--- config.mk ---
export PLATFORM = ihp-sg13g2
export DESIGN_NAME = pipe_hazard_ctrl_flat
export DESIGN_NICKNAME = d
export VERILOG_FILES = /design/src/rtl/pipe_hazard_if.sv /design/src/rtl/pipe_hazard_ctrl.sv /design/src/flat_wrapper.sv
export SDC_FILE = /design/constraint.sdc
export NUM_CORES = 1
export LEC_CHECK = 0
export BUFFER_PORTS_ARGS = -buffer_cell sg13g2_buf_2
export CAP_MARGIN = 20
export CELL_PAD_IN_SITES_DETAIL_PLACEMENT = 1
export CELL_PAD_IN_SITES_GLOBAL_PLACEMENT = 2
export CORE_UTILIZATION = 30
export DETAILED_ROUTE_END_ITERATION = 10
export GPL_ROUTABILITY_DRIVEN = 0
export HOLD_SLACK_MARGIN = 0.08
export PLACE_DENSITY = 0.8
export SLEW_MARGIN = 20
export SYNTH_ARGS = -nofsm -noshare
export SYNTH_HDL_FRONTEND = slang
export SYNTH_SLANG_ARGS = --single-unit
--- constraint.sdc ---
create_clock -name clk -period 1.6 [get_ports clk]
set_clock_uncertainty 0.15 [all_clocks]
set_input_delay 0 -clock clk [delete_from_list [all_inputs] [get_ports clk]]
set_output_delay 0 -clock clk [all_outputs]
set_load 0.005 [all_outputs]
--- src/rtl/pipe_hazard_if.sv ---
// Pipeline-to-hazard-controller bundle: hazard sources from ID/EXE/MEM in,
// register enables, bubbles and forwarding selects out.
interface pipe_hazard_if;
  logic [4:0] id_rs_addr;
  logic [4:0] id_rt_addr;
  logic       id_rs_used;
  logic       id_rt_used;
  logic       id_branch_taken;
  logic [4:0] exe_rf_waddr;
  logic       exe_rf_wena;
  logic       exe_is_load;
  logic       exe_mc_start;
  logic [4:0] mem_rf_waddr;
  logic       mem_rf_wena;
  logic       pc_wena;
  logic       if_id_wena;
  logic       if_id_flush;
  logic       id_exe_wena;
  logic       id_exe_bubble;
  logic       exe_mem_bubble;
  logic [1:0] fwd_rs_sel;
  logic [1:0] fwd_rt_sel;

  modport master (
    output id_rs_addr, id_rt_addr, id_rs_used, id_rt_used, id_branch_taken,
           exe_rf_waddr, exe_rf_wena, exe_is_load, exe_mc_start,
           mem_rf_waddr, mem_rf_wena,
    input  pc_wena, if_id_wena, if_id_flush, id_exe_wena, id_exe_bubble,
           exe_mem_bubble, fwd_rs_sel, fwd_rt_sel
  );

  modport slave (
    input  id_rs_addr, id_rt_addr, id_rs_used, id_rt_used, id_branch_taken,
           exe_rf_waddr, exe_rf_wena, exe_is_load, exe_mc_start,
           mem_rf_waddr, mem_rf_wena,
    output pc_wena, if_id_wena, if_id_flush, id_exe_wena, id_exe_bubble,
           exe_mem_bubble, fwd_rs_sel, fwd_rt_sel
  );
endinterface

--- src/rtl/pipe_hazard_ctrl.sv ---
// Hazard/stall/flush sequencing for the 5-stage pipeline. Define PIPE_FWD_EN to
// enable EXE/MEM forwarding (stall only on load-use); otherwise any RAW match stalls.
// All pipeline handshakes are level-based: enables/bubbles act in the same cycle they are driven.
module pipe_hazard_ctrl #(
  parameter int MC_LAT = 4,
  parameter int CNT_W  = 32
) (
  input  logic             clk,
  input  logic             rst,
  pipe_hazard_if.slave     hz,
  output logic             mc_busy,
  output logic [CNT_W-1:0] stall_cnt
);

  localparam int MC_W = (MC_LAT > 2) ? $clog2(MC_LAT - 1) : 1;
  localparam logic [MC_W-1:0] MC_INIT = MC_W'((MC_LAT > 2) ? (MC_LAT - 2) : 0);

  typedef enum logic {IDLE, MC_BUSY} state_t;

  state_t          state, state_next;
  logic [MC_W-1:0] mc_cnt, mc_cnt_next;
  logic            mc_stall;
  logic            data_stall;
  logic            exe_rs_hit, exe_rt_hit, mem_rs_hit, mem_rt_hit;

  always_ff @(posedge clk or posedge rst) begin
    if (rst) begin
      state  <= IDLE;
      mc_cnt <= '0;
    end else begin
      state  <= state_next;
      mc_cnt <= mc_cnt_next;
    end
  end

  // IDLE claims the first stall cycle; MC_BUSY covers the rest plus the release cycle.
  always_comb begin
    state_next  = state;
    mc_cnt_next = mc_cnt;
    mc_stall    = 1'b0;
    case (state)
      IDLE: begin
        if (hz.exe_mc_start && (MC_LAT > 1)) begin
          mc_stall    = 1'b1;
          mc_cnt_next = MC_INIT;
          state_next  = MC_BUSY;
        end
      end
      MC_BUSY: begin
        if (mc_cnt != '0) begin
          mc_stall    = 1'b1;
          mc_cnt_next = mc_cnt - 1'b1;
        end else begin
          state_next = IDLE;
        end
      end
      default: state_next = IDLE;
    endcase
  end

  assign mc_busy = (state == MC_BUSY);

  // Register $0 is hard-wired, so it never creates a dependency.
  assign exe_rs_hit = hz.id_rs_used && (hz.id_rs_addr != 5'd0) &&
                      (hz.id_rs_addr == hz.exe_rf_waddr) && hz.exe_rf_wena;
  assign exe_rt_hit = hz.id_rt_used && (hz.id_rt_addr != 5'd0) &&
                      (hz.id_rt_addr == hz.exe_rf_waddr) && hz.exe_rf_wena;
  assign mem_rs_hit = hz.id_rs_used && (hz.id_rs_addr != 5'd0) &&
                      (hz.id_rs_addr == hz.mem_rf_waddr) && hz.mem_rf_wena;
  assign mem_rt_hit = hz.id_rt_used && (hz.id_rt_addr != 5'd0) &&
                      (hz.id_rt_addr == hz.mem_rf_waddr) && hz.mem_rf_wena;

`ifdef PIPE_FWD_EN
  logic [1:0] rs_sel, rt_sel;
  assign rs_sel     = (exe_rs_hit && !hz.exe_is_load) ? 2'b01 : (mem_rs_hit ? 2'b10 : 2'b00);
  assign rt_sel     = (exe_rt_hit && !hz.exe_is_load) ? 2'b01 : (mem_rt_hit ? 2'b10 : 2'b00);
  assign data_stall = (exe_rs_hit || exe_rt_hit) && hz.exe_is_load;
`else
  logic [1:0] rs_sel, rt_sel;
  logic       unused_is_load;
  assign rs_sel         = 2'b00;
  assign rt_sel         = 2'b00;
  assign unused_is_load = hz.exe_is_load;
  assign data_stall     = exe_rs_hit || exe_rt_hit || mem_rs_hit || mem_rt_hit;
`endif

  always_comb begin
    hz.pc_wena        = 1'b1;
    hz.if_id_wena     = 1'b1;
    hz.id_exe_wena    = 1'b1;
    hz.id_exe_bubble  = 1'b0;
    hz.exe_mem_bubble = 1'b0;
    hz.if_id_flush    = 1'b0;
    hz.fwd_rs_sel     = rs_sel;
    hz.fwd_rt_sel     = rt_sel;
    if (rst) begin
      hz.pc_wena        = 1'b0;
      hz.if_id_wena     = 1'b0;
      hz.id_exe_wena    = 1'b0;
      hz.id_exe_bubble  = 1'b1;
      hz.exe_mem_bubble = 1'b1;
      hz.if_id_flush    = 1'b1;
      hz.fwd_rs_sel     = 2'b00;
      hz.fwd_rt_sel     = 2'b00;
    end else if (mc_stall) begin
      hz.pc_wena        = 1'b0;
      hz.if_id_wena     = 1'b0;
      hz.id_exe_wena    = 1'b0;
      hz.exe_mem_bubble = 1'b1;
    end else if (data_stall) begin
      hz.pc_wena       = 1'b0;
      hz.if_id_wena    = 1'b0;
      hz.id_exe_bubble = 1'b1;
    end else begin
      hz.if_id_flush = hz.id_branch_taken;
    end
  end

  always_ff @(posedge clk or posedge rst) begin
    if (rst) begin
      stall_cnt <= '0;
    end else if (!hz.pc_wena && (stall_cnt != {CNT_W{1'b1}})) begin
      stall_cnt <= stall_cnt + 1'b1;
    end
  end

endmodule

--- src/flat_wrapper.sv ---
// flat-port wrapper written by rule: the top's interface ports become plain ports
module pipe_hazard_ctrl_flat 
#(
  parameter int MC_LAT = 4,
  parameter int CNT_W  = 32
)
  (clk, rst, mc_busy, stall_cnt, hz_id_rs_addr, hz_id_rt_addr, hz_id_rs_used, hz_id_rt_used, hz_id_branch_taken, hz_exe_rf_waddr, hz_exe_rf_wena, hz_exe_is_load, hz_exe_mc_start, hz_mem_rf_waddr, hz_mem_rf_wena, hz_pc_wena, hz_if_id_wena, hz_if_id_flush, hz_id_exe_wena, hz_id_exe_bubble, hz_exe_mem_bubble, hz_fwd_rs_sel, hz_fwd_rt_sel);
  pipe_hazard_if hz_i ();
  input  logic clk;
  input  logic rst;
  output logic mc_busy;
  output logic [CNT_W-1:0] stall_cnt;
  input wire logic [$bits(hz_i.id_rs_addr)-1:0] hz_id_rs_addr;
  input wire logic [$bits(hz_i.id_rt_addr)-1:0] hz_id_rt_addr;
  input wire logic [$bits(hz_i.id_rs_used)-1:0] hz_id_rs_used;
  input wire logic [$bits(hz_i.id_rt_used)-1:0] hz_id_rt_used;
  input wire logic [$bits(hz_i.id_branch_taken)-1:0] hz_id_branch_taken;
  input wire logic [$bits(hz_i.exe_rf_waddr)-1:0] hz_exe_rf_waddr;
  input wire logic [$bits(hz_i.exe_rf_wena)-1:0] hz_exe_rf_wena;
  input wire logic [$bits(hz_i.exe_is_load)-1:0] hz_exe_is_load;
  input wire logic [$bits(hz_i.exe_mc_start)-1:0] hz_exe_mc_start;
  input wire logic [$bits(hz_i.mem_rf_waddr)-1:0] hz_mem_rf_waddr;
  input wire logic [$bits(hz_i.mem_rf_wena)-1:0] hz_mem_rf_wena;
  output wire logic [$bits(hz_i.pc_wena)-1:0] hz_pc_wena;
  output wire logic [$bits(hz_i.if_id_wena)-1:0] hz_if_id_wena;
  output wire logic [$bits(hz_i.if_id_flush)-1:0] hz_if_id_flush;
  output wire logic [$bits(hz_i.id_exe_wena)-1:0] hz_id_exe_wena;
  output wire logic [$bits(hz_i.id_exe_bubble)-1:0] hz_id_exe_bubble;
  output wire logic [$bits(hz_i.exe_mem_bubble)-1:0] hz_exe_mem_bubble;
  output wire logic [$bits(hz_i.fwd_rs_sel)-1:0] hz_fwd_rs_sel;
  output wire logic [$bits(hz_i.fwd_rt_sel)-1:0] hz_fwd_rt_sel;
  assign hz_i.id_rs_addr = hz_id_rs_addr;
  assign hz_i.id_rt_addr = hz_id_rt_addr;
  assign hz_i.id_rs_used = hz_id_rs_used;
  assign hz_i.id_rt_used = hz_id_rt_used;
  assign hz_i.id_branch_taken = hz_id_branch_taken;
  assign hz_i.exe_rf_waddr = hz_exe_rf_waddr;
  assign hz_i.exe_rf_wena = hz_exe_rf_wena;
  assign hz_i.exe_is_load = hz_exe_is_load;
  assign hz_i.exe_mc_start = hz_exe_mc_start;
  assign hz_i.mem_rf_waddr = hz_mem_rf_waddr;
  assign hz_i.mem_rf_wena = hz_mem_rf_wena;
  assign hz_pc_wena = hz_i.pc_wena;
  assign hz_if_id_wena = hz_i.if_id_wena;
  assign hz_if_id_flush = hz_i.if_id_flush;
  assign hz_id_exe_wena = hz_i.id_exe_wena;
  assign hz_id_exe_bubble = hz_i.id_exe_bubble;
  assign hz_exe_mem_bubble = hz_i.exe_mem_bubble;
  assign hz_fwd_rs_sel = hz_i.fwd_rs_sel;
  assign hz_fwd_rt_sel = hz_i.fwd_rt_sel;
  pipe_hazard_ctrl #(.MC_LAT(MC_LAT), .CNT_W(CNT_W)) u_core (.clk(clk), .rst(rst), .hz(hz_i), .mc_busy(mc_busy), .stall_cnt(stall_cnt));
endmodule
==> results of run 1 <==
-- per-layer routing --
layer | up-vias | wire length [um]
Metal1 | 948 | -
Metal5 | - | 0
Metal2 | 798 | 4270
Metal3 | 8 | 3960
Metal4 | 0 | 17
-- report_power, final --
group | internal (uW) | total (uW) | switching [uW]
clock | 215 | 433 | 217
combinational | 381 | 720 | 338
sequential | 1440 | 1550 | 112
-- what timing repair did --
action	in CTS	in global routing
setup buffers	0	2
hold buffers	3	0
gates resized for setup	0	3
endpoints found under the setup margin	0	11
endpoints found under the hold margin	6	0
-- placed cells by master (no fill, tap or decap), drive strengths merged --
| cell type | Yosys | final |
|---|---|---|
| buf | 13 | 110 |
| xor2 | 39 | 39 |
| dfrbpq | 35 | 35 |
| inv | 12 | 17 |
| nor4 | 17 | 17 |
| nand3 | 16 | 16 |
| nor3 | 16 | 16 |
| nand2 | 11 | 11 |
| xnor2 | 10 | 10 |
| nor2 | 8 | 8 |
| o21ai | 5 | 5 |
| and4 | 4 | 4 |
| tielo | 1 | 4 |
| a21oi | 3 | 3 |
| and2 | 3 | 3 |
| dlygate4sd3 | 0 | 3 |
| or2 | 2 | 2 |
| or4 | 2 | 2 |
| and3 | 2 | 2 |
| nand2b | 2 | 2 |
| a21o | 2 | 2 |
| mux2 | 2 | 2 |
| nor2b | 1 | 1 |
| nand4 | 1 | 1 |
| a22oi | 1 | 1 |
| nand3b | 1 | 1 |
-- worst paths after layout --
| check | slack [ns] | startpoint | to | cells past startpoint |
|---|---|---|---|---|
| setup / recovery | 0.10 | u_core.stall_cnt[9] | u_core.stall_cnt[21] | 7 |
| hold reg to reg | 0.14 | u_core.stall_cnt[22] | u_core.stall_cnt[22] | 1 |
| min in group asynchronous | 0.35 | rst | u_core.stall_cnt[29] | 3 |
| hold / removal | 0.14 | hz_id_rt_used | u_core.stall_cnt[4] | 7 |
| setup reg to reg | 0.10 | u_core.stall_cnt[9] | u_core.stall_cnt[21] | 7 |
| max in group asynchronous | 0.65 | rst | u_core.stall_cnt[11] | 4 |
-- per-stage QoR --
step / hold WS (ns) / total power [uW] / instances
after global routing: 0.155 / 2860 / 317
after floorplan: -0.0654 / 1890 / 212
after CTS: 0.142 / 2730 / 315
after global placement: 0.0558 / 2270 / 298
final: 0.138 / 2710 / 317
after detailed placement: 0.0660 / 2290 / 298
-- worst reg2reg max path, stage delays in order, from the launching register on --
cell and delay, ns:
dfrbpq_1 0.23, and3_1 0.15, and4_1 0.18, nand4_1 0.12
buf_4 0.13, buf_2 0.13, nor4_2 0.16, xor2_1 0.12
-- final cells by class --
type | count | area (um^2)
Sequential cell | 35 | 1710
Inverter | 12 | 65.3
Clock inverter | 5 | 27.2
Multi-Input combinational cell | 148 | 1780
Timing Repair Buffer | 104 | 1020
Clock buffer | 9 | 131
Tie cell | 4 | 29.0
Fill cell | 871 | 7380
-- logic make-up after synthesis --
family | after synthesis | synth area share [%]
AND/OR/NAND/NOR | 86 | 24.6
XOR/XNOR | 49 | 19.1
flip-flops | 35 | 46.0
buffers and inverters | 25 | 6.19
AO/OA/AOI/OAI | 11 | 2.92
multiplexers | 2 | 0.974
other | 1 | 0.195
-- state kept, by name, summed over array words and instances, names as in the netlist --
signal            count
u_core.mc_busy        1
u_core.mc_cnt         2
u_core.stall_cnt     32
==> metrics.md, run 1 <==
| Metric | Value |
|---|---|
| Worst setup EP type | `flip-flop` |
| WP data arrival | `between 1 and 1.5 ns` |
| Pwr/cell area | `~570 mW/mm^2` |
| Via density | `5.53` |
| Worst path bufs/invs | `2` |
| Placed cell area | `roughly 0.0045 mm^2` |
| # rows | `29` |
| Global routing usage on Metal2 | `roughly 13%` |
| Metal4 usage | `0%` |
| F_max | `around 0.67 GHz` |
| Initial antenna violation count | `0` |
| Register area share after synthesis | `46.0%` |
| Nets@finish | `343` |
| # setup viols final | `0` |
| Max cap viols | `0` |
| Tap cell count | `0` |
| Crit-path cells | `and3_1 -> and4_1 -> nand4_1 -> buf_4 -> buf_2 -> nor4_2 -> xor2_1` |
| Fin worst setup slack | `about 0.1 ns` |
| Slew @ Worst Pin | `roughly 0.24 ns` |
| CP max stage cell | `dfrbpq_1` |
| Count leader, synth | `xor2_1` |
| Critical path class | `flip-flop to flip-flop` |
| Final hold viol count | `0` |
| Area Growth Syn to Fin | `28.1%` |
| Area of the mapped netlist | `between 0.003 and 0.004 mm^2` |
| Startpoint Class | `flip-flop` |
| DIE HEIGHT | `roughly 150 um` |
| Final core utilization | `about 39%` |
| Status | `finished clean` |
| Synth cell count leaders | `xor2_1, dfrbpq_1, nand3_1` |
| Syn Inst Count | `209` |
| Final Cycle Share | `around 94%` |
| Syn_area_per_cell | `between 15 and 20 um^2` |
| Leakage power | `0.459 uW` |
| Maximum clock insertion buffer count | `2` |
| Residual DRC | `0` |
| Share of cells above drive strength 1 | `30.9%` |
| Vias in the first global route | `a little under 2000` |
| CP peak stage delay | `0.23 ns` |
| Worst VDD drop | `a little under 7000 uV` |
| Fin area | `between 0.004 and 0.005 mm^2` |
| RSZ-0062 raised after global routing | `false` |
| Clk pin slew, worst setup/hold paths | `0.04 ns` |
| Dpl hpwl | `6.73 mm` |
| Busiest grt layer | `Metal2` |
| Remaining global-route overflow | `0` |
| CTS sink cnt | `35` |
| # IOs | `a little over 70` |
| Clock root cell | `buf_4` |
| CP top delay family | `simple AND/OR/NAND/NOR gates` |
| WP data required | `about 1.6 ns` |
| Wire length per cell | `26.0 um` |
| Clock Latency Late Sink | `~0.22 ns` |
| Slew Limit Fails | `0` |
| Synth cell types | `31` |
| CTS tree | `done` |
| DIE AREA | `~0.021 mm^2` |
| CTS buffer count | `9` |
| Core area | `between 0.01 and 0.015 mm^2` |
| Die Width | `roughly 150 um` |
| Top_reg_cell synth | `dfrbpq_1` |
| Routed WL | `8.25 mm` |
| GR Util All Layers | `5.39%` |
| Post-synth top area share | `a little under half` |
| Setup TNS | `0 ns` |
| First-pass GRT wire length | `12.8 mm` |
| Flops & latches, synth | `35` |
| Min cycle time layout | `1.50 ns` |
| Starting DRT DRC Count | `just over 50` |
| Vias | `between 1500 and 2000` |
| H-tree Lvls | `3` |
| Pin count of the biggest net entering global routing | `9` |
| Dpl ws | `-0.00162 ns` |
| Yosys warnings | `1` |
| ANT cells | `0` |
| DR pass1 iterations | `4` |
| Min-delay worst type | `input port to flip-flop` |
| Port Buffers | `66` |
| Number of routed nets with antenna violations | `0` |
| Post-synth top area cell | `dfrbpq_1` |
| Max-fanout violation count | `0` |
| Starting density of the core | `a little under a third` |
| Worst Path Max Fanout | `8` |
| Top cells by area, synth | `dfrbpq_1, xor2_1, nor4_2` |
| Max_slew headroom | `90.6%` |
| Grt Metal3 use | `approximately 9%` |
Power figures use the tool's default switching activity.
==> inputs of run 2 (changes only) <==
- ABC_AREA: unset -> 1
- BUFFER_PORTS_ARGS: -buffer_cell sg13g2_buf_2 -> -buffer_cell sg13g2_buf_4
- CORE_UTILIZATION: 30 -> 29
- PLACE_DENSITY: 0.8 -> 0.81
==> metrics.md, run 2 <==
| Metric | Value |
|---|---|
| Clock root cell | `buf_4` |
| Metal4 wire len | `about 120 um` |
| Status | `complete, but fails checks` |
| Most common cell after layout, fill and taps aside | `buf_4` |
| CTS sink cnt | `35` |
| Area of the mapped netlist | `approximately 0.0041 mm^2` |
| Worst VDD drop | `about 9000 uV` |
| Critical path class | `flip-flop to flip-flop` |
| DIE AREA | `about 0.024 mm^2` |
| Reg2reg start | `u_core.stall_cnt[0]` |
| Min-delay worst type | `input port to primary output` |
| H-tree Lvls | `3` |
| Vias | `around 2400` |
| Min-delay src | `hz_id_branch_taken` |
| # rows | `31` |
| Yosys warnings | `1` |
| DR pass1 iterations | `4` |
| Wire length per cell | `approximately 24 um` |
| Via density | `roughly 5.3` |
| # setup viols final | `32` |
| Synth cell types | `24` |
| Residual DRC | `0` |
| Cells on worst reg2reg path | `18` |
| Starting density of the core | `between 20 and 30%` |
| Die Width | `154 um` |
| Most frequent cells in the layout | `buf_4, buf_1, nand2_2` |
| Routed WL | `between 10 and 15 mm` |
| Core area | `about 0.014 mm^2` |
| Worst setup EP type | `flip-flop` |
| Fin worst setup slack | `-0.819 ns` |
| Max cap viols | `0` |
| Flops & latches, synth | `35` |
| Final hold viol count | `0` |
| First-pass GRT wire length | `roughly 17 mm` |
| # IOs | `slightly above 70` |
| Post-synth top area cell | `dfrbpq_1` |
| Initial antenna violation count | `0` |
| Biggest register | `u_core.stall_cnt` |
| Worst hold stages | `4` |
| Area Growth Syn to Fin | `48.4%` |
| Vias in the first global route | `between 2000 and 3000` |
| Max-fanout violation count | `0` |
| Register area share after synthesis | `a little over two fifths` |
| CTS tree | `done` |
| Starting DRT DRC Count | `about 110` |
| Port Buffers | `66` |
| Nets@finish | `~480` |
| Clock Latency Late Sink | `approximately 0.23 ns` |
| Min cycle time layout | `2.42 ns` |
| Syn Inst Count | `roughly 300` |
| Max_slew headroom | `between 90% and 100%` |
| Register area | `between 0.0015 and 0.002 mm^2` |
| Post-synth top area share | `a little over two fifths` |
| Worst Path Max Fanout | `6` |
| WP data arrival | `between 2 and 2.5 ns` |
| Synth cell count leaders | `nand2_1, dfrbpq_1, nand3_1` |
| Share of cells above drive strength 1 | `32.6%` |
| Clk pin slew, worst setup/hold paths | `roughly 0.04 ns` |
| Max reg flops | `32` |
| F_max | `around 0.41 GHz` |
| Failing checks | `negative setup slack` |
| Pin count of the biggest net entering global routing | `9` |
| WL Metal3 | `4.77 mm` |
| Area of the multi-input gates | `roughly 0.0022 mm^2` |
| WHS | `approximately 0.084 ns` |
| Count leader, synth | `nand2_1` |
| Maximum clock insertion buffer count | `2` |
| Slew @ Worst Pin | `between 0.2 and 0.25 ns` |
| CP Launch Point | `u_core.stall_cnt[0]` |
| Dpl ws | `-0.732 ns` |
| WP data required | `between 1.5 and 2 ns` |
| Remaining global-route overflow | `0` |
| GR Util All Layers | `6.39%` |
| Slew Limit Fails | `0` |
| Final Cycle Share | `151%` |
| RSZ-0062 raised after global routing | `true` |
| Dpl hpwl | `~8.3 mm` |
| DIE HEIGHT | `154 um` |
| CTS buffer count | `9` |
| Placed cell area | `0.00547 mm^2` |
| Top_reg_cell synth | `dfrbpq_1` |
| WL Metal2 | `approximately 5.9 mm` |
| Number of routed nets with antenna violations | `0` |
| Syn_area_per_cell | `13.8 um^2` |
| Tap cell count | `0` |
| Top cells by area, synth | `dfrbpq_1, nand2_1, nand3_1` |
| Leakage power | `around 0.48 uW` |
| # fillers | `around 1000` |
| Pwr/cell area | `444 mW/mm^2` |
| Startpoint Class | `flip-flop` |
| ANT cells | `0` |
| Fin area | `slightly above 0.006 mm^2` |
run 2: changes by cell type after synthesis, moves of 4 or more:
cell	delta
nand4_1	+7
nand2_1	+71
xnor2_1	+11
nor3_1	-7
nor4_1	-9
xor2_1	-24
nor2b_1	+8
inv_1	+17
nor2_1	+7
nor4_2	-7
nor3_2	+4
nand3_1	+19
run 2: kinds of logic after synthesis:
| logic type | Yosys count | synth area share, % |
|---|---|---|
| other | 1 | 0.177 |
| AND/OR/NAND/NOR | 165 | 34.0 |
| flip-flops | 35 | 41.8 |
| XOR/XNOR | 36 | 12.7 |
| AO/OA/AOI/OAI | 17 | 4.03 |
| buffers and inverters | 42 | 7.26 |
run 2: what timing repair did:
action                                  CTS  global route
pin swaps                                 1             9
gates resized for setup                  32            23
hold buffers                              2             0
endpoints found under the setup margin   32            34
setup buffers                            23             5
endpoints found under the hold margin     6             0
run 2: area by class of cell:
class	instances	area share, %
clock buffers	11	2.39
multi-input cells	218	36.7
tie cells	4	0.477
repair buffers	152	29.0
inverters	29	2.62
flip-flops and latches	35	28.3
clock inverters	5	0.447
run 2: where the power goes:
part	switching [uW]	total, uW	internal (uW)
sequential	39.5	1390	1350
clock	238	468	230
combinational	428	848	419
run 2: layer usage:
| metal | up-vias | GRT usage, % | share of wire [%] |
|---|---|---|---|
| Metal5 | - | 0 | 0 |
| Metal4 | 0 | 0 | 1.1 |
| Metal3 | 23 | 9.67 | 44 |
| Metal2 | 1100 | 16.7 | 55 |
| Metal1 | 1284 | - | - |
run 2: stage by stage:
step                      TNS (ns)  cells  total power (uW)  utilization (%)
final                       -25.57    454              2700             43.8
after global placement      -17.89    412              2140             39.4
after floorplan             -31.64    299              1760                -
after detailed placement    -22.47    412              2170             39.4
after global routing        -32.13    454              2850             43.8
after CTS                   -22.33    453              2700             43.0
run 2: path summary, 6_finish.rpt:
check                                       endpoint  slack, ns
worst max-delay path            u_core.stall_cnt[26]      -0.82
worst min-delay path                  hz_if_id_flush       0.08
worst max register to register  u_core.stall_cnt[26]      -0.82
worst min register to register      u_core.mc_cnt[1]       0.15
max in group asynchronous        u_core.stall_cnt[7]       0.53
min in group asynchronous             u_core.mc_busy       0.46
run 2: critical path, stage by stage (launching register included):
cell and delay [ns]:
dfrbpq_2 0.19, nand2_2 0.07, nor3_2 0.11, nand4_1 0.18, nor3_2 0.14, nand4_1 0.15, buf_2 0.12, nor3_2 0.08
nand4_1 0.16, nor3_2 0.11, nand4_1 0.11, buf_2 0.11, nor3_2 0.09, nand4_1 0.10, buf_2 0.12, nand2_2 0.10
buf_2 0.12, nand2_1 0.05, nand2_1 0.04
==> inputs of run 3 (changes only) <==
- ABC_AREA: 1 -> unset
- CORE_UTILIZATION: 29 -> 30
- PLACE_DENSITY: 0.81 -> 0.8
==> metrics.md, run 3 (synthesis gave the netlist of run 1 again) <==
| Metric | Value |
|---|---|
| Status | `finished clean` |
| ANT cells | `0` |
| Slew Limit Fails | `0` |
| # setup viols final | `0` |
| Reg2reg start | `u_core.stall_cnt[10]` |
| # fillers | `858` |
| Fin area | `0.00509 mm^2` |
| Worst VDD drop | `4880 uV` |
| Most common cell after layout, fill and taps aside | `buf_4` |
| Pin count of the biggest net entering global routing | `9` |
| H-tree Lvls | `3` |
| Vias in the first global route | `2001` |
| Tap cell count | `0` |
| Final Cycle Share | `just over 90%` |
| Min cycle time layout | `between 1 and 1.5 ns` |
| Clock root cell | `buf_4` |
| Pwr/cell area | `approximately 550 mW/mm^2` |
| Die Width | `between 100 and 150 um` |
| R2r endpoint | `u_core.stall_cnt[26]` |
| Leakage power | `around 0.44 uW` |
| Nets@finish | `~350` |
| Min-Delay Endpoint | `hz_if_id_flush` |
| F_max | `0.671 GHz` |
| DIE HEIGHT | `~150 um` |
| Min-delay worst type | `input port to primary output` |
| Min-delay src | `hz_id_branch_taken` |
| Clock Latency Late Sink | `0.23 ns` |
| Worst Path Max Fanout | `4` |
| Starting DRT DRC Count | `94` |
| # rows | `29` |
| Max-fanout violation count | `0` |
| Startpoint Class | `flip-flop` |
| First-pass GRT wire length | `13.3 mm` |
| Area Growth Syn to Fin | `36.7%` |
| CTS sink cnt | `35` |
| Worst hold stages | `4` |
| Final hold viol count | `0` |
| R2R Setup Slk | `roughly 0.11 ns` |
| Max cap viols | `0` |
| WP data arrival | `around 1.4 ns` |
| Initial antenna violation count | `0` |
| Number of routed nets with antenna violations | `0` |
| Via density | `between 5 and 6` |
| Max reg flops | `32` |
| Clk pin slew, worst setup/hold paths | `roughly 0.040 ns` |
| Maximum clock insertion buffer count | `2` |
| CTS tree | `done` |
| CTS buffer count | `9` |
| Placed cell area | `0.00484 mm^2` |
| Starting density of the core | `between 30 and 40%` |
| Remaining global-route overflow | `0` |
| # IOs | `approximately 70` |
| Worst setup EP type | `flip-flop` |
| Biggest register | `u_core.stall_cnt` |
| Cells on worst reg2reg path | `7` |
| Share of cells above drive strength 1 | `around 31%` |
| GR Util All Layers | `approximately 5.6%` |
| Wire length per cell | `around 26 um` |
| Max_slew headroom | `about nine tenths` |
| Slew @ Worst Pin | `between 0.2 and 0.25 ns` |
| Core area | `between 0.01 and 0.015 mm^2` |
| Port Buffers | `66` |
| DIE AREA | `around 0.021 mm^2` |
| Setup TNS | `0 ns` |
| Dpl hpwl | `about 7 mm` |
| Residual DRC | `0` |
| Routed WL | `8.44 mm` |
| Most frequent cells in the layout | `buf_4, xor2_1, dfrbpq_1` |
| DR pass1 iterations | `4` |
| WP data required | `about 1.6 ns` |
| Vias | `approximately 1800` |
| Critical path class | `flip-flop to flip-flop` |
[run 3: cell types whose count changed in the layout (fill, tap and decap cells not counted), sizes merged, moves of 5 or more]
cell | previous run | this run
inv | 34 | 17
xnor2 | 21 | 10
nor2 | 13 | 8
nand4 | 8 | 1
nand2 | 83 | 11
nor2b | 9 | 1
buf | 161 | 114
xor2 | 15 | 39
nor4 | 1 | 17
nand3 | 35 | 16
[run 3: worst max-delay path by stage]
| stage | start | to | slack [ns] | cells after the start |
|---|---|---|---|---|
| after global routing | u_core.stall_cnt[3] | u_core.stall_cnt[26] | -0.005 | 8 |
| after detailed placement | u_core.stall_cnt[2] | u_core.stall_cnt[26] | 0.04 | 8 |
| after global placement | u_core.stall_cnt[2] | u_core.stall_cnt[26] | 0.07 | 8 |
| after floorplan | u_core.stall_cnt[18] | u_core.stall_cnt[12] | 0.02 | 10 |
| final | u_core.stall_cnt[10] | u_core.stall_cnt[26] | 0.11 | 7 |
| after CTS | u_core.mc_busy | hz_if_id_wena | 0.006 | 7 |
[run 3: critical path: stages, from the launching register on]
cell	delay, ns
dfrbpq_1	0.19
and3_1	0.14
and4_1	0.19
nand4_1	0.14
buf_4	0.12
nand2b_2	0.13
nor4_2	0.18
xor2_1	0.13
[run 3: layout make-up]
cell class	instances	area (um^2)	area share (%)
clock buffer	9	131	2.57
multi-input combinational	148	1790	35.2
sequential	35	1720	33.7
tie	4	29.0	0.570
clock inverter	5	27.2	0.534
inverter	12	65.3	1.28
timing repair buffer	107	1330	26.1
[run 3: through the flow]
step           power, uW  util, %  hold slack, ns  instances  setup WS [ns]
6_report            2820     41.9          0.0783        320          0.110
5_1_grt             2990     41.9           0.103        320       -0.00506
4_1_cts             2840     41.4          0.0874        318        0.00562
3_5_place_dp        2400     39.8          0.0579        302         0.0375
3_3_place_gp        2380     39.8          0.0565        302         0.0707
2_1_floorplan       1890        -         -0.0654        212         0.0216
[run 3: power breakdown]
part	internal [uW]	switching, uW
sequential	1450	108
clock	215	212
combinational	491	352
[run 3: per-layer routing]
layer | vias up | routed length (um) | GRT usage (%)
Metal3 | 9 | 4040 | 9.29
Metal1 | 955 | - | -
Metal2 | 788 | 4350 | 13.5
Metal4 | 0 | 53 | 0
Metal5 | - | 0 | 0
[run 3: repair_timing]
action / 4_1_cts / 5_1_grt
setup buffers: 0 / 2
gates resized for setup: 0 / 9
endpoints found under the setup margin: 0 / 20
hold endpoints to repair: 7 / 0
hold buffers: 2 / 0
